`src/rtl/instr_fetch_unit.sv`:
```
// Instruction fetch: word-index PC, synchronous-ROM reads, FWFT prefetch FIFO, redirect flush.
// Optional macro FETCH_STATS_EN adds saturating fetch_count / flush_count outputs.
module instr_fetch_unit #(
   parameter int ROM_DEPTH  = 16,
   parameter int FIFO_DEPTH = 4,
   parameter int PC_W       = 32
) (
   input  logic            clk,
   input  logic            reset,
   output logic            rom_req,
   output logic [PC_W-1:0] rom_addr,
   input  logic [31:0]     rom_data,
   output logic            instr_valid,
   output logic [31:0]     instr,
   output logic [PC_W-1:0] instr_pc,
   input  logic            instr_ready,
   input  logic            redirect_valid,
   input  logic [PC_W-1:0] redirect_pc,
   input  logic            halt
`ifdef FETCH_STATS_EN
   ,
   output logic [15:0]     fetch_count,
   output logic [15:0]     flush_count
`endif
);

   localparam int FW = $clog2(FIFO_DEPTH);
   localparam int CW = FW + 1;
   localparam logic [PC_W-1:0] PC_MASK  = PC_W'(ROM_DEPTH - 1);
   localparam logic [PC_W-1:0] PC_ONE   = PC_W'(1);
   localparam logic [CW-1:0]   CNT_ONE  = CW'(1);
   localparam logic [CW-1:0]   FIFO_CAP = CW'(FIFO_DEPTH);
   localparam logic [FW-1:0]   PTR_ONE  = FW'(1);

   typedef enum logic [1:0] {
      ST_IDLE  = 2'd0,
      ST_RUN   = 2'd1,
      ST_DRAIN = 2'd2
   } state_t;

   state_t          state_q, state_d;
   logic [PC_W-1:0] fetch_pc_q, fetch_pc_d;
   logic            pend_q, pend_d;
   logic [PC_W-1:0] pend_pc_q, pend_pc_d;
   logic [FW-1:0]   wr_ptr_q, wr_ptr_d, rd_ptr_q, rd_ptr_d;
   logic [CW-1:0]   count_q, count_d;
   logic [31:0]     mem_instr_q [FIFO_DEPTH];
   logic [31:0]     mem_instr_d [FIFO_DEPTH];
   logic [PC_W-1:0] mem_pc_q [FIFO_DEPTH];
   logic [PC_W-1:0] mem_pc_d [FIFO_DEPTH];

   logic            redir_s, push_s, pop_s, rom_req_s;
   logic [CW-1:0]   credit_s;

   // Credit counts buffered words plus the in-flight read, so a full FIFO never sees a push
   always_comb begin
      redir_s   = redirect_valid && (state_q != ST_IDLE);
      credit_s  = count_q + {{FW{1'b0}}, pend_q};
      rom_req_s = (state_q == ST_RUN) && !redirect_valid && (credit_s < FIFO_CAP);
      push_s    = pend_q && !redir_s;
      pop_s     = (count_q != {CW{1'b0}}) && instr_ready && !redir_s;
   end

   assign rom_req     = rom_req_s;
   assign rom_addr    = fetch_pc_q;
   assign instr_valid = (count_q != {CW{1'b0}});
   assign instr       = mem_instr_q[rd_ptr_q];
   assign instr_pc    = mem_pc_q[rd_ptr_q];

   // Next-state: FSM, PC advance, pending read tracking, FIFO push/pop and flush
   always_comb begin
      state_d     = state_q;
      fetch_pc_d  = fetch_pc_q;
      pend_d      = 1'b0;
      pend_pc_d   = pend_pc_q;
      wr_ptr_d    = wr_ptr_q;
      rd_ptr_d    = rd_ptr_q;
      count_d     = count_q;
      mem_instr_d = mem_instr_q;
      mem_pc_d    = mem_pc_q;

      case (state_q)
         ST_IDLE:  state_d = ST_RUN;
         ST_RUN:   if (halt) state_d = ST_DRAIN; else state_d = ST_RUN;
         ST_DRAIN: if (!halt) state_d = ST_RUN; else state_d = ST_DRAIN;
         default:  state_d = ST_IDLE;
      endcase

      if (redir_s) begin
         // Dropping pend discards the returning stale word
         fetch_pc_d = redirect_pc & PC_MASK;
         pend_d     = 1'b0;
         count_d    = {CW{1'b0}};
         rd_ptr_d   = wr_ptr_q;
      end else begin
         if (rom_req_s) begin
            fetch_pc_d = (fetch_pc_q + PC_ONE) & PC_MASK;
            pend_d     = 1'b1;
            pend_pc_d  = fetch_pc_q;
         end else begin
            pend_d     = 1'b0;
         end
         if (push_s) begin
            mem_instr_d[wr_ptr_q] = rom_data;
            mem_pc_d[wr_ptr_q]    = pend_pc_q;
            wr_ptr_d              = wr_ptr_q + PTR_ONE;
         end else begin
            wr_ptr_d              = wr_ptr_q;
         end
         if (pop_s) begin
            rd_ptr_d = rd_ptr_q + PTR_ONE;
         end else begin
            rd_ptr_d = rd_ptr_q;
         end
         case ({push_s, pop_s})
            2'b10:   count_d = count_q + CNT_ONE;
            2'b01:   count_d = count_q - CNT_ONE;
            default: count_d = count_q;
         endcase
      end
   end

   // State and datapath registers
   always_ff @(posedge clk or negedge reset) begin
      if (!reset) begin
         state_q    <= ST_IDLE;
         fetch_pc_q <= {PC_W{1'b0}};
         pend_q     <= 1'b0;
         pend_pc_q  <= {PC_W{1'b0}};
         wr_ptr_q   <= {FW{1'b0}};
         rd_ptr_q   <= {FW{1'b0}};
         count_q    <= {CW{1'b0}};
         for (int i = 0; i < FIFO_DEPTH; i++) begin
            mem_instr_q[i] <= 32'd0;
            mem_pc_q[i]    <= {PC_W{1'b0}};
         end
      end else begin
         state_q     <= state_d;
         fetch_pc_q  <= fetch_pc_d;
         pend_q      <= pend_d;
         pend_pc_q   <= pend_pc_d;
         wr_ptr_q    <= wr_ptr_d;
         rd_ptr_q    <= rd_ptr_d;
         count_q     <= count_d;
         mem_instr_q <= mem_instr_d;
         mem_pc_q    <= mem_pc_d;
      end
   end

`ifdef FETCH_STATS_EN
   logic [15:0] fetch_count_q, fetch_count_d;
   logic [15:0] flush_count_q, flush_count_d;

   // Saturating counters; a flush counts only when something was actually discarded
   always_comb begin
      fetch_count_d = fetch_count_q;
      flush_count_d = flush_count_q;
      if (pop_s && (fetch_count_q != 16'hFFFF)) begin
         fetch_count_d = fetch_count_q + 16'd1;
      end else begin
         fetch_count_d = fetch_count_q;
      end
      if (redir_s && ((count_q != {CW{1'b0}}) || pend_q) && (flush_count_q != 16'hFFFF)) begin
         flush_count_d = flush_count_q + 16'd1;
      end else begin
         flush_count_d = flush_count_q;
      end
   end

   // Statistics registers
   always_ff @(posedge clk or negedge reset) begin
      if (!reset) begin
         fetch_count_q <= 16'd0;
         flush_count_q <= 16'd0;
      end else begin
         fetch_count_q <= fetch_count_d;
         flush_count_q <= flush_count_d;
      end
   end

   assign fetch_count = fetch_count_q;
   assign flush_count = flush_count_q;
`endif

endmodule

```
`config.mk`:
```
export PLATFORM = asap7
export DESIGN_NAME = instr_fetch_unit
export DESIGN_NICKNAME = d
export VERILOG_FILES = /design/src/rtl/instr_fetch_unit.sv
export SDC_FILE = /design/constraint.sdc
export NUM_CORES = 1
export LEC_CHECK = 0
export BUFFER_PORTS_ARGS = -buffer_cell BUFx2_ASAP7_75t_R
export CELL_PAD_IN_SITES_DETAIL_PLACEMENT = 1
export CELL_PAD_IN_SITES_GLOBAL_PLACEMENT = 2
export CORE_MARGIN = 1
export CORE_UTILIZATION = 40
export CORNER = BC
export DETAILED_ROUTE_END_ITERATION = 8
export PLACE_DENSITY = 0.9
export SLEW_MARGIN = 10
export SYNTH_ARGS = -nofsm -noshare
export SYNTH_HDL_FRONTEND = slang
export SYNTH_SLANG_ARGS = --single-unit
```
`constraint.sdc`:
```
# times in ps, capacitances in fF
create_clock -name clk -period 610 [get_ports clk]
set_clock_uncertainty 15 [all_clocks]
set_input_delay 122 -clock clk [delete_from_list [all_inputs] [get_ports clk]]
set_output_delay 122 -clock clk [all_outputs]
set_load 5 [all_outputs]
```
`asap7_excerpts/config.mk`:
```
# Excerpt of asap7/config.mk
# The design's config.mk overrides what is set with ?=.
export DONT_USE_CELLS          = *x1p*_ASAP7* *xp*_ASAP7*
export DONT_USE_CELLS          += SDF* ICG*
export MIN_ROUTING_LAYER       ?= M2
export MIN_CLK_ROUTING_LAYER   ?= M4
export MAX_ROUTING_LAYER       ?= M7
```
`asap7_excerpts/tech.lef`:
```
# Excerpt of asap7/lef/asap7_tech_1x_201209.lef
LAYER M1
  TYPE ROUTING ;
  DIRECTION VERTICAL ;
  PITCH 0.036 ;
  WIDTH 0.018 ;
END M1
LAYER M2
  TYPE ROUTING ;
  DIRECTION HORIZONTAL ;
  WIDTH 0.018 ;
  PITCH 0.045 0.036 ;
END M2
LAYER M3
  TYPE ROUTING ;
  DIRECTION VERTICAL ;
  PITCH 0.036 ;
  WIDTH 0.018 ;
END M3
LAYER M4
  TYPE ROUTING ;
  DIRECTION HORIZONTAL ;
  PITCH 0.048 ;
  WIDTH 0.024 ;
END M4
LAYER M5
  TYPE ROUTING ;
  DIRECTION VERTICAL ;
  PITCH 0.048 ;
  WIDTH 0.024 ;
END M5
LAYER M6
  TYPE ROUTING ;
  DIRECTION HORIZONTAL ;
  PITCH 0.064 ;
  WIDTH 0.032 ;
END M6
LAYER M7
  TYPE ROUTING ;
  DIRECTION VERTICAL ;
  PITCH 0.064 ;
  WIDTH 0.032 ;
  TYPE ROUTING ;
  DIRECTION VERTICAL ;
END M7
# Excerpt of asap7/lef/asap7sc7p5t_28_R_1x_220121a.lef
SITE asap7sc7p5t
  CLASS CORE ;
  SIZE 0.054 BY 0.270 ;
END asap7sc7p5t
```
`asap7_excerpts/setRC.tcl`:
```
# Excerpt of asap7/setRC.tcl
# kohm/um and fF/um, for estimates until the routed wires are extracted.
set_layer_rc -layer M2 -resistance 4.62311E-02 -capacitance 1.84542E-01
set_layer_rc -layer M3 -resistance 3.63251E-02 -capacitance 1.53955E-01
set_layer_rc -layer M4 -resistance 2.03083E-02 -capacitance 1.89434E-01
set_layer_rc -layer M5 -resistance 1.93005E-02 -capacitance 1.71593E-01
set_layer_rc -layer M6 -resistance 1.18619E-02 -capacitance 1.76146E-01
set_layer_rc -layer M7 -resistance 1.25311E-02 -capacitance 1.47030E-01
set_wire_rc -signal -resistance 3.23151E-02 -capacitance 1.73323E-01
set_wire_rc -clock -resistance 5.13971E-02 -capacitance 1.44549E-01
```
`asap7_excerpts/cells.lib`:
```
/* Excerpt of the cell library that the flow read, with its values unchanged. It holds, for a
   selection of cell families, the type with the most total area after synthesis of run 1. It also
   covers part of the worst setup path after layout of run 1. Some of that path's arcs have their
   delay table, with only the index points near the path's slews and loads. Of an arc's conditions,
   only those that set its delay on the path are kept. Further tables are examples, with their first
   few index points only. All files have the units and conditions of the first. Other cells,
   attributes and tables are omitted. */
/* asap7/lib/NLDM/asap7sc7p5t_AO_RVT_FF_nldm_211120.lib.gz */
library (asap7sc7p5t_AO_RVT_FF_nldm_211120) {
  delay_model : table_lookup;
  capacitive_load_unit (1,ff);
  leakage_power_unit : "1pW";
  time_unit : "1ps";
  voltage_unit : "1V";
  nom_temperature : 0;
  nom_voltage : 0.77;
  operating_conditions (PVT_0P77V_0C) {
    process : 1;
    temperature : 0;
    voltage : 0.77;
  }
  power_lut_template (power_template_7x7_x1) {
    variable_1 : input_transition_time;
    variable_2 : total_output_net_capacitance;
  }
  cell (AO21x1_ASAP7_75t_R) {
    area : 0.08748;
    leakage_power () {
      value : 82.0151;
    }
    pin (Y) {
      direction : output;
      function : "(A1 * A2) + (B)";
      max_capacitance : 46.08;
      internal_power () {
        related_pin : "B";
        when : "(!A1 * !A2)";
        rise_power (power_template_7x7_x1) {
          index_1 ("5, 10, 20");
          index_2 ("0.72, 1.44, 2.88");
          values ( \
            "0.124563, 0.130423, 0.135505", \
            "0.118582, 0.123404, 0.128664", \
            "0.11508, 0.119451, 0.125006" \
          );
        }
      }
    }
    pin (A1) {
      direction : input;
      capacitance : 0.620008;
    }
    pin (A2) {
      direction : input;
      capacitance : 0.634173;
    }
    pin (B) {
      direction : input;
      capacitance : 0.634463;
    }
  }
}
/* asap7/lib/NLDM/asap7sc7p5t_INVBUF_RVT_FF_nldm_220122.lib.gz */
library (asap7sc7p5t_INVBUF_RVT_FF_nldm_211120) {
  lu_table_template (delay_template_7x7_x1) {
    variable_1 : input_net_transition;
    variable_2 : total_output_net_capacitance;
  }
  cell (BUFx2_ASAP7_75t_R) {
    area : 0.0729;
    leakage_power () {
      value : 86.9786;
    }
    pin (Y) {
      direction : output;
      function : "A";
      max_capacitance : 92.16;
      timing () {
        related_pin : "A";
        timing_sense : positive_unate;
        timing_type : combinational;
        cell_rise (delay_template_7x7_x1) {
          index_1 ("10, 20, 40");
          index_2 ("2.88, 5.76");
          values ( \
            "16.6819, 20.7855", \
            "19.4002, 23.4934", \
            "23.184, 27.2907" \
          );
        }
      }
    }
    pin (A) {
      direction : input;
      capacitance : 0.577042;
    }
  }
}
/* asap7/lib/NLDM/asap7sc7p5t_OA_RVT_FF_nldm_211120.lib.gz */
library (asap7sc7p5t_OA_RVT_FF_nldm_211120) {
  lu_table_template (delay_template_7x7_x1) {
    variable_1 : input_net_transition;
    variable_2 : total_output_net_capacitance;
  }
  cell (OA211x2_ASAP7_75t_R) {
    area : 0.11664;
    pin (Y) {
      direction : output;
      function : "(A1 * B * C) + (A2 * B * C)";
      max_capacitance : 92.16;
      timing () {
        related_pin : "B";
        timing_sense : positive_unate;
        timing_type : combinational;
        when : "(A1 * !A2 * C)";
        cell_rise (delay_template_7x7_x1) {
          index_1 ("10, 20, 40, 80");
          index_2 ("1.44, 2.88");
          values ( \
            "21.0047, 23.8775", \
            "23.1398, 26.0131", \
            "26.4805, 29.3783", \
            "31.1731, 34.1676" \
          );
        }
      }
    }
    pin (A1) {
      direction : input;
      capacitance : 0.541166;
    }
    pin (A2) {
      direction : input;
      capacitance : 0.570419;
    }
    pin (B) {
      direction : input;
      capacitance : 0.437017;
    }
    pin (C) {
      direction : input;
      capacitance : 0.447261;
    }
  }
}
/* asap7/lib/NLDM/asap7sc7p5t_SIMPLE_RVT_FF_nldm_211120.lib.gz */
library (asap7sc7p5t_SIMPLE_RVT_FF_nldm_250407) {
  lu_table_template (delay_template_7x7) {
    variable_1 : input_net_transition;
    variable_2 : total_output_net_capacitance;
  }
  cell (AND3x1_ASAP7_75t_R) {
    area : 0.08748;
    cell_leakage_power : 64.4823;
    leakage_power () {
      value : 64.4823;
    }
    pin (Y) {
      direction : output;
      function : "(A * B * C)";
      max_capacitance : 46.08;
    }
    pin (A) {
      direction : input;
      capacitance : 0.653322;
    }
    pin (B) {
      direction : input;
      capacitance : 0.612447;
    }
    pin (C) {
      direction : input;
      capacitance : 0.645417;
    }
  }
  cell (NAND2x1_ASAP7_75t_R) {
    area : 0.08748;
    pin (Y) {
      direction : output;
      function : "(!A) + (!B)";
      max_capacitance : 46.08;
      timing () {
        related_pin : "A";
        timing_sense : negative_unate;
        timing_type : combinational;
        cell_rise (delay_template_7x7) {
          index_1 ("80, 160, 320");
          index_2 ("0.72, 1.44, 2.88");
          values ( \
            "22.6271, 26.6672, 33.6571", \
            "31.9254, 37.2873, 46.4897", \
            "47.13, 54.009, 65.6682" \
          );
        }
      }
    }
    pin (A) {
      direction : input;
      capacitance : 1.07898;
    }
    pin (B) {
      direction : input;
      capacitance : 1.08055;
    }
  }
}
/* asap7/lib/NLDM/asap7sc7p5t_SEQ_RVT_FF_nldm_220123.lib */
library (asap7sc7p5t_SEQ_RVT_FF_nldm_220123) {
  lu_table_template (delay_template_7x7) {
    variable_1 : input_net_transition;
    variable_2 : total_output_net_capacitance;
  }
  power_lut_template (passive_power_template_7x1) {
    variable_1 : input_transition_time;
  }
  cell (DFFASRHQNx1_ASAP7_75t_R) {
    area : 0.37908;
    leakage_power () {
      value : 190.671;
    }
    pin (QN) {
      direction : output;
      function : "IQN";
      max_capacitance : 46.08;
      timing () {
        related_pin : "CLK";
        timing_sense : non_unate;
        timing_type : rising_edge;
        cell_fall (delay_template_7x7) {
          index_1 ("10, 20");
          index_2 ("0.72, 1.44, 2.88");
          values ( \
            "38.0546, 41.9779, 48.2945", \
            "40.8568, 44.7739, 51.0991" \
          );
        }
      }
    }
    pin (CLK) {
      direction : input;
      capacitance : 0.503152;
      internal_power () {
        when : "(!D * !RESETN * !SETN * !QN)";
        rise_power (passive_power_template_7x1) {
          index_1 ("5, 10");
          values ( \
            "0.3345, 0.32966" \
          );
        }
      }
    }
    pin (D) {
      direction : input;
      capacitance : 0.623429;
    }
    pin (RESETN) {
      direction : input;
      capacitance : 0.802909;
    }
    pin (SETN) {
      direction : input;
      capacitance : 1.16446;
    }
    ff (IQN,IQNN) {
      clear : "!SETN";
      clocked_on : "CLK";
      next_state : "!D";
      preset : "!RESETN";
    }
  }
}
```
Cells and area after synthesis of run 1, for the excerpt's cell types:

Instances and area
* DFFASRHQNx1: count 162, area of all instances 61.411 um2
* AO21x1: count 149, area of all instances 13.035 um2
* AND3x1: count 117, area of all instances 10.235 um2
* BUFx2: count 113, area of all instances 8.238 um2
* OA211x2: count 38, area of all instances 4.432 um2
* NAND2x1: count 42, area of all instances 3.674 um2
* types not in the excerpt (27): count 350, area of all instances 27.935 um2
* all cells: count 971, area of all instances 128.960 um2

Cell delays on the worst setup path of the routed design of run 1:

Loads are pin plus wire capacitance. Wire resistance can move a delay away from a plain table lookup.

* path kind: flip-flop to output port
* launch clock arrival: 63.5 ps

Arc by arc
* DFFASRHQNx1: arc CLK -> QN, edges rise -> fall, input wire delay 0.0 ps, input slew 15.3 ps, fanout 2, load capacitance 2.11 fF, arc delay 46.3 ps
* BUFx6f: arc A -> Y, edges fall -> fall, input wire delay 0.1 ps, input slew 23.2 ps, fanout 93, load capacitance 92.05 fF, arc delay 33.5 ps
* NAND2x1: arc A -> Y, edges fall -> rise, input wire delay 57.0 ps, input slew 192.0 ps, fanout 1, load capacitance 0.52 fF, arc delay 33.4 ps
* OA211x2: arc B -> Y, edges rise -> rise, input wire delay 0.0 ps, input slew 32.8 ps, fanout 1, load capacitance 0.67 fF, arc delay 23.7 ps
* AO21x1: arc B -> Y, edges rise -> rise, input wire delay 0.0 ps, input slew 12.4 ps, fanout 1, load capacitance 1.54 fF, arc delay 14.6 ps
* BUFx2: arc A -> Y, edges rise -> rise, input wire delay 0.4 ps, input slew 13.7 ps, fanout 1, load capacitance 5.28 fF, arc delay 20.7 ps

* arrival time: 294.0 ps
* data required time: 473.0 ps
* path slack: 179.0 ps

==> run_results.csv, run 1 <==
group,metric,value,unit
drt,drc,0,
floorplan,io_pins,167,
clock_network,cts_setup_buffers,0,
critical_path,critPathLaunch,"rd_ptr_q[0]",
critical_path,cp_cell_sequence,"BUFx6f -> NAND2x1 -> OA211x2 -> AO21x1 -> BUFx2",
critical_path,cp_max_fo,93,
floorplan,start_util,0.404,
floorplan,die_w,20.0,um
floorplan,num_rows,66,
cells_and_area,final_cell_mix,"DFFASRHQNx1, TIEHIx1, AO21x1",
cells_and_area,drive_gt1_frac,0.209,
yosys,yosys-top-cells-area,"DFFASRHQNx1, AO21x1, AND3x1, BUFx2, INVx1",
clock_network,cts_tree,"done",
critical_path,rr_endpoint,"mem_instr_q[47]",
pwr,p_leak,64.7,nW
critical_path,critPathKind,"flop to output pin",
critical_path,slowest_stage,"DFFASRHQNx1",
critical_path,max_stage_delay,46,ps
critical_path,reg2reg_slack,259,ps
cells_and_area,post_layout_nonfiller_instances,1316,
placement,dp_cells,1284,
timing,max_slew.worst_pin.slew,253,ps
yosys,yosysTopAreaCell,"DFFASRHQNx1",
timing,setup_violations,0,
yosys,ys_seq_area_frac,0.476,
pwr,vdd_ir_drop_max,4.97,mV
drt,routed_wl,2840,um
drt,dr.first_iter.drc_count,200,
timing,timing.fmax,2320,MHz
drt,viasPerCell,6.88,
critical_path,ff2ff_path_depth,5,
pwr,p_per_area,16200,nW/um2
timing,finalCritPeriodShare,0.707,
drt,postRouteAntennaNets,0,
yosys,ys_ff_latch,162,
outcome,status,"completed",
yosys,synthCells,971,
timing,fin_tns_setup,0,ps
global_route,overflow,0,
drt,post_drt_wl_per_cell,2.16,um
critical_path,cp.required,473,ps
yosys,netlist-cell-type-count,33,
placement,place_hpwl,1650,um
critical_path,cp.depth,5,
clock_network,htreeDepth,4,
cells_and_area,area_delta_synth_final,12.1,%
timing,slew_viol_final,0,
placement,place_congestion,0.526,
cells_and_area,nets,1240,
clock_network,insertion_delay,64,ps
critical_path,crit_path_start_kind,"flop",
timing,period_needed,431,ps
min_path,hold_path_class,"flop to flop",
timing,finalHoldViolCount,0,
yosys,yosysWarnings,1,
placement,port_buffers,82,
clock_network,cts-resized-gates,0,
floorplan,die_h,20.0,um
global_route,grt_max_degree,94,
critical_path,crit_end,"instr[30]",
yosys,yosysTopAreaCellShare,0.476,
cells_and_area,utilization,0.453,
clock_network,root_buffer,"BUFx4",
timing,finalWorstSetupSlack,179,ps
timing,slew-limit-headroom,0.211,
run,maxCapViolations,0,
yosys,synthesis.area,129,um2
yosys,avgSynthCellArea,0.133,um2
clock_network,cts_hold_buf,0,
critical_path,setup.worst_path.end_class,"output pin",
critical_path,crit_buf_inv,2,
yosys,async_flop_share,1.00,
drt,drt-pass1-iter-count,4,
critical_path,reg2reg_from,"state_q[1]",
clock_network,numCtsBuffers,17,
floorplan,dieArea,398,um2
timing,rsz0062_at_grt,"false",
critical_path,cp.arrival,294,ps
clock_network,clockBufferDepth,2,
global_route,grt_pass1_vias,8830,
global_route,grt_pass1_wl,4490,um
placement,place_ws,216,ps
cells_and_area,antennaDiodeCount,0,
clock_network,path_clk_slew,16,ps
global_route,grt_util_all_layers,0.0872,
drt,num_vias,9051,
floorplan,coreArea,319,um2
yosys,ys.flop_type,"DFFASRHQNx1",
critical_path,cp_top_family,"buffers and inverters",
clock_network,cts.sink_count,162,
==> power by group <==
part / switching (W) / leakage (nW) / total [W] / internal, W
Combinational: 0.000661 / 41.5 / 0.00119 / 0.000529
Sequential: 0.000134 / 18.8 / 0.000803 / 0.000669
Clock: 0.000163 / 4.44 / 0.000354 / 0.000191
Total: 0.000958 / 64.7 / 0.00235 / 0.00139
==> worst min path at each step <==
stage / from / endpoint / slack [ps] / cells after the start
floorplan: mem_pc_q[64] / mem_pc_q[64] / 22 / 1
global placement: mem_pc_q[65] / mem_pc_q[65] / 23 / 1
detailed placement: mem_pc_q[65] / mem_pc_q[65] / 23 / 1
CTS: mem_pc_q[65] / mem_pc_q[65] / 23 / 1
global route: mem_pc_q[67] / mem_pc_q[67] / 25 / 1
finish: mem_pc_q[65] / mem_pc_q[65] / 23 / 1
==> area by class of cell <==
class | count | area (um2)
Clock buffer | 21 | 3.98
Multi-Input combinational cell | 539 | 51.7
Fill cell | 2162 | 175
Tie cell | 218 | 9.54
Clock inverter | 11 | 0.933
Timing Repair Buffer | 91 | 6.95
Tap cell | 132 | 3.85
Inverter | 142 | 6.21
Sequential cell | 162 | 61.4
==> synth_stat cells (3+ instances only) <==
master         n
INVx1        142
AND3x1       117
NAND2x2        3
BUFx6f         3
DFFASRHQNx1  162
BUFx2        113
BUFx3         10
OR2x2          4
OA21x2        39
AND2x2         7
OA211x2       38
AO221x1        3
OAI21x1        5
NAND2x1       42
AOI21x1       20
OR3x1         37
NOR2x1        34
AO21x2        20
XNOR2x2        8
AO21x1       149
==> state kept, by name (all words and copies together) (netlist names) <==
register     flops
mem_instr_q    128
count_q          3
pend_pc_q        4
state_q          2
pend_q           1
wr_ptr_q         2
rom_addr         4
rd_ptr_q         2
mem_pc_q        16
==> cell families (layout without fill, tap and decap cells) <==
family	after synthesis	after routing	synth area share
simple gates	250	250	0.173
other cells	2	218	0.000678
flops	162	162	0.476
buf+inv	268	265	0.122
fa+ha+maj	1	1	0.00102
xor+xnor	10	10	0.0124
compound gates	278	278	0.214
==> worst register-to-register path, stage by stage, from the launching register on <==
cell         delay, ps
DFFASRHQNx1         62
NAND2x2             32
AOI211x1            30
BUFx3               61
NAND2x2            102
AO21x1              31
==> stage by stage <==
step / total power [W] / instance area, um2 / hold slack [ps]
6_report: 0.00235 / 145 / 23.1
3_5_place_dp: 0.00200 / 140 / 23.3
2_1_floorplan: 0.00181 / 138 / 21.9
4_1_cts: 0.00236 / 145 / 23.5
5_1_grt: 0.00243 / 145 / 25.4
3_3_place_gp: 0.00199 / 140 / 22.9
==> layer usage <==
metal | wire, um | up-vias | global-route usage | part of all wire
M1 | - | 3326 | - | -
M2 | 1060 | 5131 | 0.196 | 0.37
M3 | 1440 | 491 | 0.184 | 0.51
M4 | 255 | 103 | 0.0211 | 0.090
M5 | 80 | 0 | 0.0235 | 0.028
M6 | 0 | 0 | 0 | 0
M7 | 0 | - | 0 | 0
No activity file was read; power rests on OpenSTA's default activity.
==> inputs of run 2 (changes only) <==
--- a/config.mk
+++ b/config.mk
@@ -9,10 +9,10 @@
 export CELL_PAD_IN_SITES_DETAIL_PLACEMENT = 1
 export CELL_PAD_IN_SITES_GLOBAL_PLACEMENT = 2
 export CORE_MARGIN = 1
-export CORE_UTILIZATION = 40
+export CORE_UTILIZATION = 34
 export CORNER = BC
 export DETAILED_ROUTE_END_ITERATION = 8
-export PLACE_DENSITY = 0.9
+export PLACE_DENSITY = 0.82
 export SLEW_MARGIN = 10
 export SYNTH_ARGS = -nofsm -noshare
 export SYNTH_HDL_FRONTEND = slang
==> constraint.sdc (replaced) <==
# times in ps, capacitances in fF
create_clock -name clk -period 350 [get_ports clk]
set_clock_uncertainty 15 [all_clocks]
set_input_delay 70 -clock clk [delete_from_list [all_inputs] [get_ports clk]]
set_output_delay 70 -clock clk [all_outputs]
set_load 5 [all_outputs]
==> run_results.csv, run 2 (synthesized netlist as in run 1, its figures left out) <==
group,metric,value,unit
critical_path,crit_path_start_kind,"flop",
clock_network,insertion_delay,64,ps
critical_path,critPathKind,"flop to output pin",
floorplan,dieArea,461,um2
timing,slew-limit-headroom,0.534,
critical_path,cp.arrival,255,ps
cells_and_area,antennaDiodeCount,0,
clock_network,htreeDepth,4,
global_route,grt_max_degree,100,
min_path,hold_depth,2,
floorplan,io_pins,167,
drt,postRouteAntennaNets,0,
floorplan,start_util,0.346,
cells_and_area,nFillCells,2311,
placement,place_hpwl,1840,um
critical_path,ff2ff_path_depth,4,
timing,fin_tns_setup,0,ps
drt,post_drt_wl_per_cell,2.25,um
global_route,grt_pass1_vias,8755,
timing,finalCritPeriodShare,0.972,
placement,port_buffers,82,
floorplan,coreArea,373,um2
run,maxCapViolations,0,
timing,timing.fmax,2940,MHz
placement,place_congestion,0.533,
cells_and_area,top_regs,"mem_instr_q (128), mem_pc_q (16)",
timing,max_slew.worst_pin.slew,149,ps
timing,rsz0062_at_grt,"false",
critical_path,cp_max_fo,99,
cells_and_area,largest_register_ffs,128,
clock_network,numCtsBuffers,17,
critical_path,setup.worst_path.end_class,"output pin",
floorplan,num_rows,71,
cells_and_area,top_register,"mem_instr_q",
clock_network,cts_tree,"done",
drt,routed_wl,3010,um
global_route,grt_util_all_layers,0.0792,
clock_network,root_buffer,"BUFx4",
cells_and_area,nets,1252,
floorplan,die_h,21.5,um
timing,slew_viol_final,0,
timing,finalHoldViolCount,0,
min_path,hold_path_class,"input port to flop",
floorplan,die_w,21.5,um
timing,period_needed,340,ps
drt,drc,0,
timing,setup_violations,0,
drt,dr.first_iter.drc_count,206,
cells_and_area,area_delta_synth_final,13.4,%
drt,drt-pass1-iter-count,4,
drt,num_vias,9110,
pwr,p_leak,66.3,nW
clock_network,path_clk_slew,13,ps
outcome,status,"completed",
pwr,p_per_area,28100,nW/um2
pwr,power,0.00412,W
cells_and_area,final_cell_mix,"DFFASRHQNx1, TIEHIx1, AO21x1",
cells_and_area,drive_gt1_frac,0.217,
drt,viasPerCell,6.82,
clock_network,cts.sink_count,162,
clock_network,clockBufferDepth,2,
pwr,vdd_ir_drop_max,9.40,mV
critical_path,cp.required,265,ps
global_route,grt_pass1_wl,4610,um
global_route,overflow,0,
run 2: cell types whose count changed in the layout (fill, tap and decap cells not counted), sizes merged:
| cell | before | now |
|---|---|---|
| BUF | 112 | 125 |
| INV | 153 | 150 |
run 2: report_power, final:
part           internal (W)  switching, W
registers           0.00117      0.000213
logic              0.000932       0.00119
clock network      0.000340      0.000275
total               0.00244       0.00168
run 2: final cells by class:
class	instances	area, um2	area share
clock buffer	22	4.16	0.0284
clock inverter	8	0.642	0.00439
inverter	142	6.21	0.0425
multi-input combinational	539	51.8	0.354
sequential	162	61.4	0.420
tap	142	4.14	0.0283
tie	218	9.54	0.0652
timing repair buffer	103	8.37	0.0572
run 2: metal layers:
layer | wire [um] | vias up | track usage | share of wire
M1 | - | 3348 | - | -
M4 | 246 | 107 | 0.0220 | 0.082
M2 | 1170 | 5206 | 0.178 | 0.39
M6 | 0 | 0 | 0 | 0
M7 | 0 | - | 0 | 0
M5 | 90 | 0 | 0.0211 | 0.030
M3 | 1510 | 449 | 0.165 | 0.50
run 2: metrics by stage:
stage	hold WS [ps]	cells	worst slack, ps	utilization	area (um2)
2_1_floorplan	21.9	1187	83.8	-	138
3_3_place_gp	23.0	1302	50.6	0.378	141
3_5_place_dp	24.0	1302	50.6	0.378	141
4_1_cts	2.08	1333	1.31	0.391	146
5_1_grt	0.552	1336	1.16	0.392	146
6_report	4.04	1336	9.97	0.392	146
run 2: worst paths after layout:
path                                   start  slack (ps)          endpoint
worst max-delay path             rd_ptr_q[0]          10         instr[20]
worst min-delay path                    halt           4        state_q[1]
worst max register to register    state_q[1]          40   mem_instr_q[45]
worst min register to register  mem_pc_q[66]          24      mem_pc_q[66]
max in group asynchronous              reset         220            pend_q
min in group asynchronous              reset           7  mem_instr_q[116]
run 2: worst max-delay path, stage by stage (launching register included):
cell,delay [ps]
DFFASRHQNx1,53
BUFx24,34
NAND2x1,23
OA211x2,23
AO21x1,12
BUFx2,20
run 2: repair_timing:
| action | CTS | global route |
|---|---|---|
| hold buffers | 1 | 0 |
| endpoints found under the setup margin | 0 | 24 |
| setup buffers | 0 | 3 |
| resized for setup | 0 | 2 |
| hold endpoints to repair | 20 | 0 |
==> inputs of run 3 (changes only) <==
==> constraint.sdc (replaced) <==
# times in ps, capacitances in fF
create_clock -name clk -period 350 [get_ports clk]
set_clock_uncertainty 15 [all_clocks]
set_input_delay 70 -clock clk [delete_from_list [all_inputs] [get_ports clk]]
set_output_delay 70 -clock clk [all_outputs]
set_load 2 [all_outputs]
==> run_results.csv, run 3 (synthesized netlist as in run 1, its figures left out) <==
group,metric,value,unit
critical_path,crit_buf_inv,2,
floorplan,io_pins,167,
cells_and_area,nets,1254,
clock_network,cts.sink_count,162,
outcome,status,"completed",
timing,max_slew.worst_pin.slew,172,ps
global_route,grt_max_degree,85,
drt,post_drt_wl_per_cell,2.22,um
critical_path,cp.required,265,ps
clock_network,clockBufferDepth,2,
timing,setup_violations,0,
critical_path,cp_top_family,"flip-flops",
floorplan,die_h,21.5,um
placement,place_congestion,0.527,
global_route,grt_pass1_wl,4550,um
timing,finalWorstSetupSlack,9.08,ps
placement,port_buffers,82,
critical_path,critPathKind,"flop to output pin",
global_route,grt_pass1_vias,8723,
cells_and_area,top_regs,"mem_instr_q (128), mem_pc_q (16)",
critical_path,slowest_stage,"DFFASRHQNx1",
pwr,vdd_ir_drop_max,7.91,mV
critical_path,cp.arrival,256,ps
min_path,hold_path_class,"input port to flop",
clock_network,cts_hold_buf,0,
critical_path,reg2reg_from,"state_q[1]",
run,maxCapViolations,0,
min_path,whs_endpoint,"state_q[1]",
timing,timing.fmax,2930,MHz
timing,fin_tns_setup,0,ps
clock_network,path_clk_slew,13,ps
placement,place_hpwl,1810,um
floorplan,coreArea,373,um2
critical_path,crit_path_start_kind,"flop",
critical_path,max_stage_delay,48,ps
timing,period_needed,341,ps
floorplan,num_rows,71,
pwr,p_leak,66.5,nW
drt,num_vias,9137,
pwr,p_per_area,26900,nW/um2
critical_path,setup.worst_path.end_class,"output pin",
critical_path,rr_endpoint,"mem_instr_q[51]",
drt,routed_wl,2980,um
timing,finalHoldViolCount,0,
min_path,min_from,"halt",
drt,viasPerCell,6.82,
global_route,overflow,0,
timing,rsz0062_at_grt,"false",
cells_and_area,drive_gt1_frac,0.218,
clock_network,root_buffer,"BUFx4",
floorplan,dieArea,461,um2
floorplan,start_util,0.346,
critical_path,cp_cell_sequence,"BUFx6f -> NAND2x1 -> OA211x2 -> AO21x1 -> BUFx2",
global_route,grt_util_all_layers,0.0782,
clock_network,insertion_delay,63,ps
drt,drt-pass1-iter-count,4,
drt,postRouteAntennaNets,0,
min_path,hold_depth,2,
cells_and_area,area_delta_synth_final,13.5,%
drt,drc,0,
cells_and_area,top_register,"mem_instr_q",
floorplan,die_w,21.5,um
cells_and_area,largest_register_ffs,128,
clock_network,cts_tree,"done",
cells_and_area,antennaDiodeCount,0,
timing,finalCritPeriodShare,0.974,
cells_and_area,utilization,0.393,
clock_network,numCtsBuffers,17,
cells_and_area,nFillCells,2340,
timing,slew-limit-headroom,0.464,
pwr,power,0.00394,W
timing,slew_viol_final,0,
placement,place_ws,64.8,ps
clock_network,htreeDepth,4,
critical_path,ff2ff_path_depth,5,
cells_and_area,final_cell_mix,"DFFASRHQNx1, TIEHIx1, AO21x1",
drt,dr.first_iter.drc_count,242,
critical_path,cp_max_fo,58,
critical_path,reg2reg_slack,66,ps
-- run 3: cell types whose count changed in the layout (fill, tap and decap cells not counted), sizes merged --
| cell | previous run | this run |
|---|---|---|
| BUF | 125 | 129 |
| INV | 150 | 149 |
-- run 3: timing repair --
| item | CTS | global route |
|---|---|---|
| setup buffers | 0 | 3 |
| setup endpoints to repair | 0 | 1 |
| resized for setup | 0 | 0 |
-- run 3: worst max-delay path by stage --
stage | startpoint | end | depth (start not counted)
CTS | count_q[0] | rom_req | 5
global placement | redirect_valid | rom_req | 6
floorplan | redirect_valid | rom_req | 5
finish | rd_ptr_q[0] | instr[19] | 5
global route | rd_ptr_q[0] | instr[14] | 5
detailed placement | redirect_valid | rom_req | 6
-- run 3: layout make-up --
type                       instances  area (um2)  share of cell area
sequential                       162        61.4               0.420
multi-input combinational        539        51.7               0.353
tie                              218        9.54              0.0651
timing repair buffer             105        8.35              0.0571
inverter                         142        6.21              0.0424
clock buffer                      24        4.46              0.0305
tap                              142        4.14              0.0283
clock inverter                     7       0.569             0.00388
-- run 3: worst reg2reg max path, stage delays in order (launching register included) --
cell,delay [ps]
DFFASRHQNx1,61
NAND2x2,33
AOI211x1,44
BUFx3,67
AND3x1,43
AO21x1,16
-- run 3: where the power goes --
group          leakage, nW  switching (W)  total (W)  internal [W]
Clock                 4.58       0.000277   0.000638      0.000361
Sequential            18.8       0.000209    0.00138       0.00117
Combinational         43.1        0.00100    0.00192      0.000922
Total                 66.5        0.00149    0.00394       0.00245
-- run 3: per-stage QoR --
step | cells | hold slack, ps | area [um2]
2_1_floorplan | 1187 | 21.9 | 138
3_3_place_gp | 1305 | 23.0 | 141
3_5_place_dp | 1305 | 23.7 | 141
4_1_cts | 1336 | 2.41 | 146
5_1_grt | 1339 | 0.931 | 146
6_report | 1339 | 5.52 | 146
-- run 3: layer usage --
| metal | wire, um | vias to the layer above | GRT usage | share of wire |
|---|---|---|---|---|
| M4 | 246 | 101 | 0.0220 | 0.083 |
| M7 | 0 | - | 0 | 0 |
| M2 | 1170 | 5220 | 0.179 | 0.39 |
| M5 | 96 | 0 | 0.0223 | 0.032 |
| M6 | 0 | 0 | 0 | 0 |
| M1 | - | 3353 | - | - |
| M3 | 1470 | 463 | 0.159 | 0.49 |
